--- config.mk ---
export PLATFORM = asap7
export DESIGN_NAME = kv_store_scan
export DESIGN_NICKNAME = d
export VERILOG_FILES = /design/src/rtl/kv_pkg.sv /design/src/rtl/kv_slot_array.sv /design/src/rtl/kv_store_scan.sv
export SDC_FILE = /design/constraint.sdc
export NUM_CORES = 1
export LEC_CHECK = 0
export BUFFER_PORTS_ARGS = -buffer_cell BUFx4_ASAP7_75t_R
export CAP_MARGIN = 20
export CORE_MARGIN = 1.5
export CORE_UTILIZATION = 29
export CORNER = BC
export CTS_CLUSTER_DIAMETER = 20
export DETAILED_ROUTE_END_ITERATION = 8
export PLACE_DENSITY = 0.49
export SYNTH_ARGS = -nofsm -noshare
export SYNTH_HDL_FRONTEND = slang
export SYNTH_SLANG_ARGS = --single-unit
--- constraint.sdc ---
# times in ps, capacitances in fF
create_clock -name sys_clk -period 516 [get_ports sys_clk]
set_input_delay 25.8 -clock sys_clk [delete_from_list [all_inputs] [get_ports sys_clk]]
set_output_delay 25.8 -clock sys_clk [all_outputs]
set_load 1 [all_outputs]
--- src/rtl/kv_pkg.sv ---
// Shared types and bus address map for the scanning key-value store.
package kv_pkg;

    typedef enum logic [2:0] {
        OP_INSERT,
        OP_LOOKUP,
        OP_DELETE,
        OP_DIRECT,
        OP_ILLEGAL
    } op_e;

    typedef enum logic [1:0] {
        IDLE,
        SCAN,
        RESP
    } state_e;

    localparam int ADR_KEYED       = 0;
    localparam int ADR_DELETE      = 1;
    localparam int ADR_DIRECT_BASE = 2;

endpackage

--- src/rtl/kv_slot_array.sv ---
// Key/value/valid storage: one write port, one indexed combinational read port.
module kv_slot_array #(
    parameter int KEY_W = 8,
    parameter int VAL_W = 8,
    parameter int DEPTH = 16,
    parameter int SW    = 4
) (
    input  logic             sys_clk,
    input  logic             sys_rst_n,
    input  logic             wr_en,
    input  logic [SW-1:0]    wr_idx,
    input  logic [KEY_W-1:0] wr_key,
    input  logic [VAL_W-1:0] wr_val,
    input  logic             wr_valid,
    input  logic [SW-1:0]    rd_idx,
    output logic             rd_valid,
    output logic [KEY_W-1:0] rd_key,
    output logic [VAL_W-1:0] rd_val
);

    logic [DEPTH-1:0]            valid;
    logic [DEPTH-1:0][KEY_W-1:0] keys;
    logic [DEPTH-1:0][VAL_W-1:0] vals;

    always_ff @(posedge sys_clk) begin
        if (!sys_rst_n)
            valid <= '0;
        else if (wr_en)
            valid[wr_idx] <= wr_valid;
    end

    // Payload is meaningless while its valid bit is clear, so it carries no reset.
    always_ff @(posedge sys_clk) begin
        if (wr_en) begin
            keys[wr_idx] <= wr_key;
            vals[wr_idx] <= wr_val;
        end
    end

    assign rd_valid = valid[rd_idx];
    assign rd_key   = keys[rd_idx];
    assign rd_val   = vals[rd_idx];

endmodule

--- src/rtl/kv_store_scan.sv ---
// Key-value store on a pipelined Wishbone-style slave; keyed ops scan one slot per cycle.
module kv_store_scan
    import kv_pkg::*;
#(
    parameter int KEY_W = 8,
    parameter int VAL_W = 8,
    parameter int DEPTH = 16,
    parameter int ADR_W = 8
) (
    input  logic                       sys_clk,
    input  logic                       sys_rst_n,
    input  logic                       CYC_i,
    input  logic                       STB_i,
    input  logic                       WE_i,
    input  logic [ADR_W-1:0]           ADR_i,
    input  logic [KEY_W-1:0]           KEY_i,
    input  logic [VAL_W-1:0]           DAT_i,
    output logic                       STALL_o,
    output logic                       ACK_o,
    output logic                       ERR_o,
    output logic [VAL_W-1:0]           DAT_o,
    output logic [$clog2(DEPTH+1)-1:0] COUNT_o,
    output logic                       FULL_o
);

    localparam int SW = $clog2(DEPTH);
    localparam int CW = $clog2(DEPTH + 1);

    typedef struct packed {
        op_e              op;
        logic [KEY_W-1:0] key;
        logic [VAL_W-1:0] dat;
    } req_t;

    state_e           state, state_nx;
    req_t             req;
    op_e              op_dec;
    logic             accept;
    logic [SW-1:0]    adr_slot;
    logic [SW-1:0]    scan_idx;
    logic             free_found;
    logic [SW-1:0]    free_idx;
    logic             free_now;
    logic [SW-1:0]    free_idx_now;
    logic             hit, last;
    logic [CW-1:0]    count, count_nx;
    logic             resp_go, resp_ack;
    logic [VAL_W-1:0] resp_dat;

    logic             rd_valid;
    logic [SW-1:0]    rd_idx;
    logic [KEY_W-1:0] rd_key;
    logic [VAL_W-1:0] rd_val;
    logic             wr_en, wr_valid;
    logic [SW-1:0]    wr_idx;
    logic [KEY_W-1:0] wr_key;
    logic [VAL_W-1:0] wr_val;

    kv_slot_array #(.KEY_W(KEY_W), .VAL_W(VAL_W), .DEPTH(DEPTH), .SW(SW)) u_slots (
        .sys_clk   (sys_clk),
        .sys_rst_n (sys_rst_n),
        .wr_en     (wr_en),
        .wr_idx    (wr_idx),
        .wr_key    (wr_key),
        .wr_val    (wr_val),
        .wr_valid  (wr_valid),
        .rd_idx    (rd_idx),
        .rd_valid  (rd_valid),
        .rd_key    (rd_key),
        .rd_val    (rd_val)
    );

    always_comb begin
        adr_slot = SW'(ADR_i - ADR_W'(ADR_DIRECT_BASE));
        op_dec   = OP_ILLEGAL;
        if (ADR_i == ADR_W'(ADR_KEYED))
            op_dec = WE_i ? OP_INSERT : OP_LOOKUP;
        else if (ADR_i == ADR_W'(ADR_DELETE))
            op_dec = WE_i ? OP_DELETE : OP_ILLEGAL;
        else if (ADR_i <= ADR_W'(DEPTH + 1))
            op_dec = OP_DIRECT;
    end

    assign accept  = (state == IDLE) && CYC_i && STB_i;
    assign STALL_o = (state != IDLE);
    assign COUNT_o = count;
    assign FULL_o  = (count == CW'(DEPTH));

    // The read port serves the direct slot while idle and the scan slot otherwise.
    assign rd_idx       = (state == IDLE) ? adr_slot : scan_idx;
    assign hit          = rd_valid && (rd_key == req.key);
    assign last         = (scan_idx == SW'(DEPTH - 1));
    assign free_now     = free_found || !rd_valid;
    assign free_idx_now = free_found ? free_idx : scan_idx;

    always_ff @(posedge sys_clk) begin
        if (!sys_rst_n)
            state <= IDLE;
        else
            state <= state_nx;
    end

    always_comb begin
        state_nx = state;
        resp_go  = 1'b0;
        resp_ack = 1'b0;
        resp_dat = '0;
        count_nx = count;
        wr_en    = 1'b0;
        wr_idx   = rd_idx;
        wr_key   = rd_key;
        wr_val   = rd_val;
        wr_valid = rd_valid;
        unique case (state)
            IDLE: if (accept) begin
                if (op_dec == OP_DIRECT) begin
                    state_nx = RESP;
                    resp_go  = 1'b1;
                    if (rd_valid) begin
                        resp_ack = 1'b1;
                        resp_dat = WE_i ? DAT_i : rd_val;
                        wr_en    = WE_i;
                        wr_val   = DAT_i;
                    end
                end else if (op_dec == OP_ILLEGAL) begin
                    state_nx = RESP;
                    resp_go  = 1'b1;
                end else begin
                    state_nx = SCAN;
                end
            end
            SCAN: if (!CYC_i) begin
                state_nx = IDLE;
            end else if (hit || last) begin
                state_nx = RESP;
                resp_go  = 1'b1;
                case (req.op)
                    OP_INSERT: if (hit) begin
                        resp_ack = 1'b1;
                        resp_dat = VAL_W'(scan_idx);
                        wr_en    = 1'b1;
                        wr_val   = req.dat;
                    end else if (free_now) begin
                        resp_ack = 1'b1;
                        resp_dat = VAL_W'(free_idx_now);
                        wr_en    = 1'b1;
                        wr_idx   = free_idx_now;
                        wr_key   = req.key;
                        wr_val   = req.dat;
                        wr_valid = 1'b1;
                        count_nx = count + CW'(1);
                    end
                    OP_LOOKUP: if (hit) begin
                        resp_ack = 1'b1;
                        resp_dat = rd_val;
                    end
                    OP_DELETE: if (hit) begin
                        resp_ack = 1'b1;
                        resp_dat = VAL_W'(scan_idx);
                        wr_en    = 1'b1;
                        wr_valid = 1'b0;
                        count_nx = count - CW'(1);
                    end
                    default: ;
                endcase
            end
            RESP:    state_nx = IDLE;
            default: state_nx = IDLE;
        endcase
    end

    always_ff @(posedge sys_clk) begin
        if (!sys_rst_n) begin
            ACK_o      <= 1'b0;
            ERR_o      <= 1'b0;
            DAT_o      <= '0;
            count      <= '0;
            scan_idx   <= '0;
            free_found <= 1'b0;
            free_idx   <= '0;
        end else begin
            ACK_o <= resp_go && resp_ack;
            ERR_o <= resp_go && !resp_ack;
            count <= count_nx;
            if (resp_go)
                DAT_o <= resp_dat;
            if (accept) begin
                scan_idx   <= '0;
                free_found <= 1'b0;
            end else if (state == SCAN) begin
                scan_idx <= scan_idx + SW'(1);
                if (!free_found && !rd_valid) begin
                    free_found <= 1'b1;
                    free_idx   <= scan_idx;
                end
            end
        end
    end

    always_ff @(posedge sys_clk) begin
        if (accept)
            req <= '{op: op_dec, key: KEY_i, dat: DAT_i};
    end

endmodule

==> impl_metrics.toml, run 1 <==
[outcome]
status = "finished, final reports clean"

[floorplanning]
die_h_um = 31.6
die_area_um2 = 998
start_util_pct = 29.3
fp-row-count = 105
dieWidth_um = 31.6
coreArea_um2 = 810
ios = 46

[yosys]
syn_nets = 1792
synth.distinct_cells = 39
ys_seq_area_share_pct = 39.0
synth-seq-cells = 317
synth_cells = 1761
syn_avg_cell_area_um2 = 0.135
syn-cell-area_um2 = 237
synth_warnings = 1
synth_async_sr_flop_share_pct = 0
synth_ff_type = "DFFHQNx1"

[final_layout]
nets = 1798
drive_above_1_share_pct = 39.7
areaGrowthSynthToFinish_pct = 5.93
stdcell_count = 2040
antenna_cells = 0
final_area_um2 = 251

[worst_setup_path]
cp_data_required_time_ps = 576
worst-setup-path-type = "reg2reg"
crit_path_max_fanout = 34
arrival_ps = 562
cp-end-kind = "flip-flop"
startpoint_type = "flip-flop"

[cts]
clk_latency_ps = 70
path_clk_slew_ps = 14
cts_buffers = 19
cts_buffer_depth = 3
root_buffer = "BUFx8"
h-tree-depth = 1
cts_tree = "done"
clock_sinks = 317

[sta]
period_needed_ps = 503
worst_pin_slew_ps = 223
setup_slack_ps = 13.2
skew_ps = 8.29
final.setup.tns_ps = 0
setup_violations = 0
hold_viol_final = 0
grt_setup_unrepaired = "false"
min_period_over_period_pct = 97.4
relSlewSlack_pct = 30.2
clock.fmax_mhz = 1990
slew_viol_final = 0

[detailed_routing]
via_count = 16469
wl_per_cell_um = 2.88
first_pass_iters = 6
routed_via_density = 8.07
ant_nets = 0
drt_iter0_drc = 394
wirelength_um = 5870
route.detailed.drc = 0

[pwr]
p_per_area_nw_per_um2 = 7720
p_leak_nw = 170
vdd_drop_max_mv = 2.51

[place]
gp_congestion = 0.557
dp_worst_setup_slack_ps = 20.9
dp_cells = 1960
dp_hpwl_um = 3840
placed_area_um2 = 241
numPortBuffers = 45

[grt]
grt_max_degree = 79
track_usage_pct = 6.81
grt_pass1_vias = 14399
overflow = 0
grt_pass1_wl_um = 8660

[min_path]
hp-class = "in2reg"

[job]
cap_violations = 0
==> layer usage <==
| layer | track usage (%) | part of all wire, % | routed length [µm] | vias up |
|---|---|---|---|---|
| M7 | 0 | 0 | 0 | - |
| M6 | 0 | 0 | 0 | 0 |
| M4 | 0.984 | 6.0 | 350 | 71 |
| M1 | - | - | - | 6223 |
| M5 | 0.998 | 1.6 | 96 | 0 |
| M3 | 13.4 | 47 | 2740 | 725 |
| M2 | 17.5 | 46 | 2680 | 9450 |
==> cell usage after synthesis, types with 2 or more instances <==
cell type  number  area share (%)
XOR2x2          2            0.14
AND3x1         32             1.2
INVx1          74             1.4
AO32x1          8            0.39
OR3x1          30             1.1
BUFx2          90             2.8
OA22x2          4            0.25
BUFx6f         32             2.0
DFFHQNx1      317              39
BUFx3          38             1.4
OAI22x1         4            0.25
OR4x1           9            0.39
AO22x1          6            0.33
AND2x2         71             2.6
FAx1            2            0.17
AO21x1         81             3.0
OR2x2           2           0.074
XNOR2x2         4            0.27
AOI22x1         2            0.12
AOI21x1        20            0.98
NAND3x1         4            0.27
AO222x2         3            0.22
AOI211x1       72             5.3
OR5x1          18            0.89
AO221x1        25             1.5
OAI21x1        18            0.89
BUFx4f          4            0.20
OA33x2         16            0.98
NAND2x1       326              12
OA211x2       127             6.2
NOR2x1         23            0.85
OA21x2        287              12
AND4x1          4            0.17
==> report_power, final <==
part	total [mW]	internal, mW	switching [mW]
Sequential	0.961	0.945	0.0153
Combinational	0.276	0.109	0.167
Clock	0.703	0.362	0.341
Total	1.94	1.42	0.523
==> per-stage QoR <==
step / utilization [%] / hold WS, ps / total power [mW]
floorplan: - / 29.4 / 1.21
global placement: 29.7 / 44.1 / 1.26
detailed placement: 29.7 / 43.8 / 1.26
CTS: 31.0 / 0.160 / 1.95
global route: 31.0 / 1.03 / 1.99
finish: 31.0 / 3.56 / 1.94
==> final cells by class <==
| class | count | area, µm² |
|---|---|---|
| Multi-Input combinational cell | 1205 | 126 |
| Fill cell | 3584 | 559 |
| Inverter | 75 | 3.30 |
| Clock buffer | 27 | 6.69 |
| Timing Repair Buffer | 149 | 14.3 |
| Sequential cell | 317 | 92.5 |
| Clock inverter | 4 | 0.350 |
| Tap cell | 263 | 7.67 |
==> cell families (layout without fill, tap and decap cells) <==
group	after synthesis	in the layout	synth area share, %
XOR/XNOR	6	6	0.406
flip-flops	317	317	39.0
buffers and inverters	239	255	7.72
AO/OA/AOI/OAI	675	675	33.0
AND/OR/NAND/NOR	522	522	19.7
adder cells (fa/ha/maj)	2	2	0.172
==> critical path, stage by stage, from the launching register on <==
cell and delay [ps]:
DFFHQNx2 54, AND2x4 26, OAI21x1 16, BUFx6f 25
AOI211x1 26, OA33x2 39, AND3x1 15, OR4x1 27
OR5x2 47, BUFx3 25, OAI21x1 12, AOI22x1 20
OR5x1 48, BUFx6f 24, NAND2x1 18, OA211x2 21
==> cell usage in the layout, fill, tap and decap left out, types with 3 or more instances in the layout <==
| master | n |
|---|---|
| NAND2x1 | 325 |
| DFFHQNx1 | 315 |
| OA21x2 | 287 |
| OA211x2 | 127 |
| AO21x1 | 81 |
| INVx1 | 74 |
| AOI211x1 | 72 |
| AND2x2 | 71 |
| BUFx2 | 52 |
| BUFx4 | 45 |
| BUFx3 | 33 |
| AND3x1 | 32 |
| OR3x1 | 30 |
| AO221x1 | 25 |
| NOR2x1 | 23 |
| BUFx6f | 22 |
| AOI21x1 | 20 |
| OAI21x1 | 18 |
| OR5x1 | 17 |
| OA33x2 | 16 |
| BUFx16f | 16 |
| OR4x1 | 9 |
| AO32x1 | 8 |
| AO22x1 | 6 |
| NAND3x1 | 4 |
| AND4x1 | 4 |
| OAI22x1 | 4 |
| OA22x2 | 4 |
| XNOR2x2 | 4 |
| AO222x2 | 3 |
| BUFx8 | 3 |
| BUFx4f | 3 |
==> state kept, by name, summed over array words and instances (netlist names) <==
name and cells:
u_slots.keys 128, u_slots.vals 128, free_idx 4, scan_idx 4
ACK_o 1, ERR_o 1, DAT_o 8, free_found 1
state 2, COUNT_o 5, u_slots.valid 16, req 19
==> final timing paths <==
kind	endpoint	start	slack, ps	cells past startpoint
worst max-delay path	u_slots.valid[14]	state[1]	13	15
worst min-delay path	req[5]	DAT_i[5]	4	4
worst max register to register	u_slots.valid[14]	state[1]	13	15
worst min register to register	u_slots.keys[21]	u_slots.keys[21]	45	2
==> timing repair <==
action	4_1_cts	5_1_grt
endpoints found under the hold margin	27	0
setup buffers	0	0
hold buffers	49	0
resized for setup	0	3
endpoints found under the setup margin	0	4
(Power assumes the default switching activity.)
==> run 2: changes to the inputs <==
--- a/config.mk
+++ b/config.mk
@@ -7,7 +7,7 @@
 export LEC_CHECK = 0
 export BUFFER_PORTS_ARGS = -buffer_cell BUFx4_ASAP7_75t_R
 export CAP_MARGIN = 20
-export CORE_MARGIN = 1.5
+export CORE_MARGIN = 1
 export CORE_UTILIZATION = 29
 export CORNER = BC
 export CTS_CLUSTER_DIAMETER = 20
==> constraint.sdc (replaced) <==
# times in ps, capacitances in fF
create_clock -name sys_clk -period 480 [get_ports sys_clk]
set_input_delay 24 -clock sys_clk [delete_from_list [all_inputs] [get_ports sys_clk]]
set_output_delay 24 -clock sys_clk [all_outputs]
set_load 1 [all_outputs]
==> impl_metrics.toml, run 2 (synthesized netlist as in run 1, its figures left out) <==
[outcome]
status = "finished, violations left"
violations = "negative setup slack"

[detailed_routing]
ant_nets = 0
first_pass_iters = 4
route.detailed.drc = 0
drt_iter0_drc = 333
via_count = 16908
routed_via_density = 8.01
wl_per_cell_um = 2.85
wirelength_um = 6010

[final_layout]
reg_top3 = "u_slots.keys: 128 flops, u_slots.vals: 128 flops, req: 19 flops"
areaGrowthSynthToFinish_pct = 10.7
final_cell_mix = "NAND2x1, DFFHQNx1, OA21x2, OA211x2, AO21x1"
final_area_um2 = 263
layout_commonest_cell = "NAND2x1"
regArea_um2 = 92.5
nets = 1866
drive_above_1_share_pct = 42.8
multi_input_area_um2 = 127
antenna_cells = 0
finish.utilization_pct = 32.4
nFillCells = 3644

[floorplanning]
start_util_pct = 29.3
fp-row-count = 105
coreArea_um2 = 810
die_h_um = 30.6
die_area_um2 = 936
dieWidth_um = 30.6
ios = 46

[pwr]
p_leak_nw = 185
p_per_area_nw_per_um2 = 8380
total_power_mw = 2.20
p_sw_share_pct = 27.0
seqPwrFrac_pct = 46.9
p_clk_share_pct = 37.8
vdd_drop_max_mv = 3.02
p_comb_share_pct = 15.3
switching_power_uw = 593
p_int_mw = 1.61

[place]
dp_worst_setup_slack_ps = -8.17
gp_congestion = 0.549
dp_hpwl_um = 3850
numPortBuffers = 45
placed_area_um2 = 244

[sta]
setup_slack_ps = -17.6
setup_violations = 194
clock.fmax_mhz = 2010
min_period_over_period_pct = 104
slew_viol_final = 0
period_needed_ps = 498
whs_ps = 3.83
hold_viol_final = 0
worst_pin_slew_ps = 197
grt_setup_unrepaired = "true"
skew_ps = 12.1
relSlewSlack_pct = 38.4

[worst_setup_path]
startpoint_type = "flip-flop"
critPathMostFrequentCell = "BUFx6f"
max_stage_delay_ps = 51
r2r_slack_ps = -18
cp-end-kind = "flip-flop"
crit_path_top_delay_cell = "OR5x2"
arrival_ps = 560
cp_data_required_time_ps = 542
worst-setup-path-type = "reg2reg"
crit_chain = "INVx1 > BUFx6f > OA211x2 > AOI211x1 > OA33x2 > AND3x1 > OR4x1 > OR5x2 > BUFx3 > OAI21x1 > AOI22x1 > OR5x1 > BUFx6f > NAND2x1 > OA21x2"
crit_path_max_fanout = 56
path_buf_inv = 4
timing.critical_path.max_delay_family = "simple AND/OR/NAND/NOR gates"

[grt]
grt_pass1_wl_um = 8780
track_usage_pct = 7.42
grt_pass1_vias = 14725
grt_max_degree = 79
overflow = 0

[cts]
cts_tree = "done"
path_clk_slew_ps = 14
clk_latency_ps = 74
root_buffer = "BUFx8"
clock_sinks = 317
h-tree-depth = 1
cts_buffer_depth = 3
cts_buffers = 19

[job]
cap_violations = 0

[min_path]
hp-class = "in2reg"
[run 2: cell count changes in the layout (fill, tap and decap cells not counted), sizes merged]
cell     change
BUF         +68
CKINVDC      +2
[run 2: path summary, 6_finish.rpt]
check | from | cells after the start | to
worst max register to register | scan_idx[1] | 15 | u_slots.keys[119]
worst max-delay path | scan_idx[1] | 15 | u_slots.keys[119]
worst min register to register | u_slots.keys[55] | 2 | u_slots.keys[55]
worst min-delay path | DAT_i[1] | 4 | req[1]
[run 2: worst reg2reg max path, stage by stage, from the launching register on]
cell      delay [ps]
DFFHQNx1          45
INVx1             18
BUFx6f            21
OA211x2           92
AOI211x1           8
OA33x2            36
AND3x1            16
OR4x1             29
OR5x2             51
BUFx3             23
OAI21x1           10
AOI22x1           20
OR5x1             46
BUFx6f            19
NAND2x1           36
OA21x2            17
[run 2: layer usage]
layer	wire length, µm	vias up	GRT usage, %
M1	-	6359	-
M2	2690	9811	18.7
M3	2950	682	15.3
M4	313	56	0.943
M5	67	0	0.842
M6	0	0	0
M7	0	-	0
[run 2: timing repair]
| action | CTS | global route |
|---|---|---|
| endpoints found under the setup margin | 181 | 277 |
| hold endpoints to repair | 31 | 0 |
| cloned | 0 | 6 |
| resized for setup | 7 | 58 |
| pin swaps | 3 | 43 |
| hold buffers | 56 | 0 |
| setup buffers | 4 | 21 |
[run 2: layout make-up]
cell class | count | share of cell area [%]
repair buffers | 217 | 8.91
clock buffers | 27 | 2.81
multi-input cells | 1205 | 48.5
well taps | 263 | 2.92
clock inverters | 6 | 0.411
inverters | 75 | 1.26
flip-flops and latches | 317 | 35.2
[run 2: per-stage QoR]
stage | setup TNS (ps) | std cells
2_1_floorplan | 0 | 1761
3_3_place_gp | -220 | 1990
3_5_place_dp | -282 | 1990
4_1_cts | 0 | 2083
5_1_grt | -388 | 2110
6_report | -933 | 2110
[run 2: power groups by stage]
stage / registers (mW) / clock network [mW] / logic, mW
2_1_floorplan: 1.06 / 0 / 0.238
4_1_cts: 1.03 / 0.840 / 0.320
3_5_place_dp: 1.07 / 0 / 0.305
3_3_place_gp: 1.07 / 0 / 0.305
6_report: 1.03 / 0.831 / 0.336
5_1_grt: 1.03 / 0.868 / 0.351
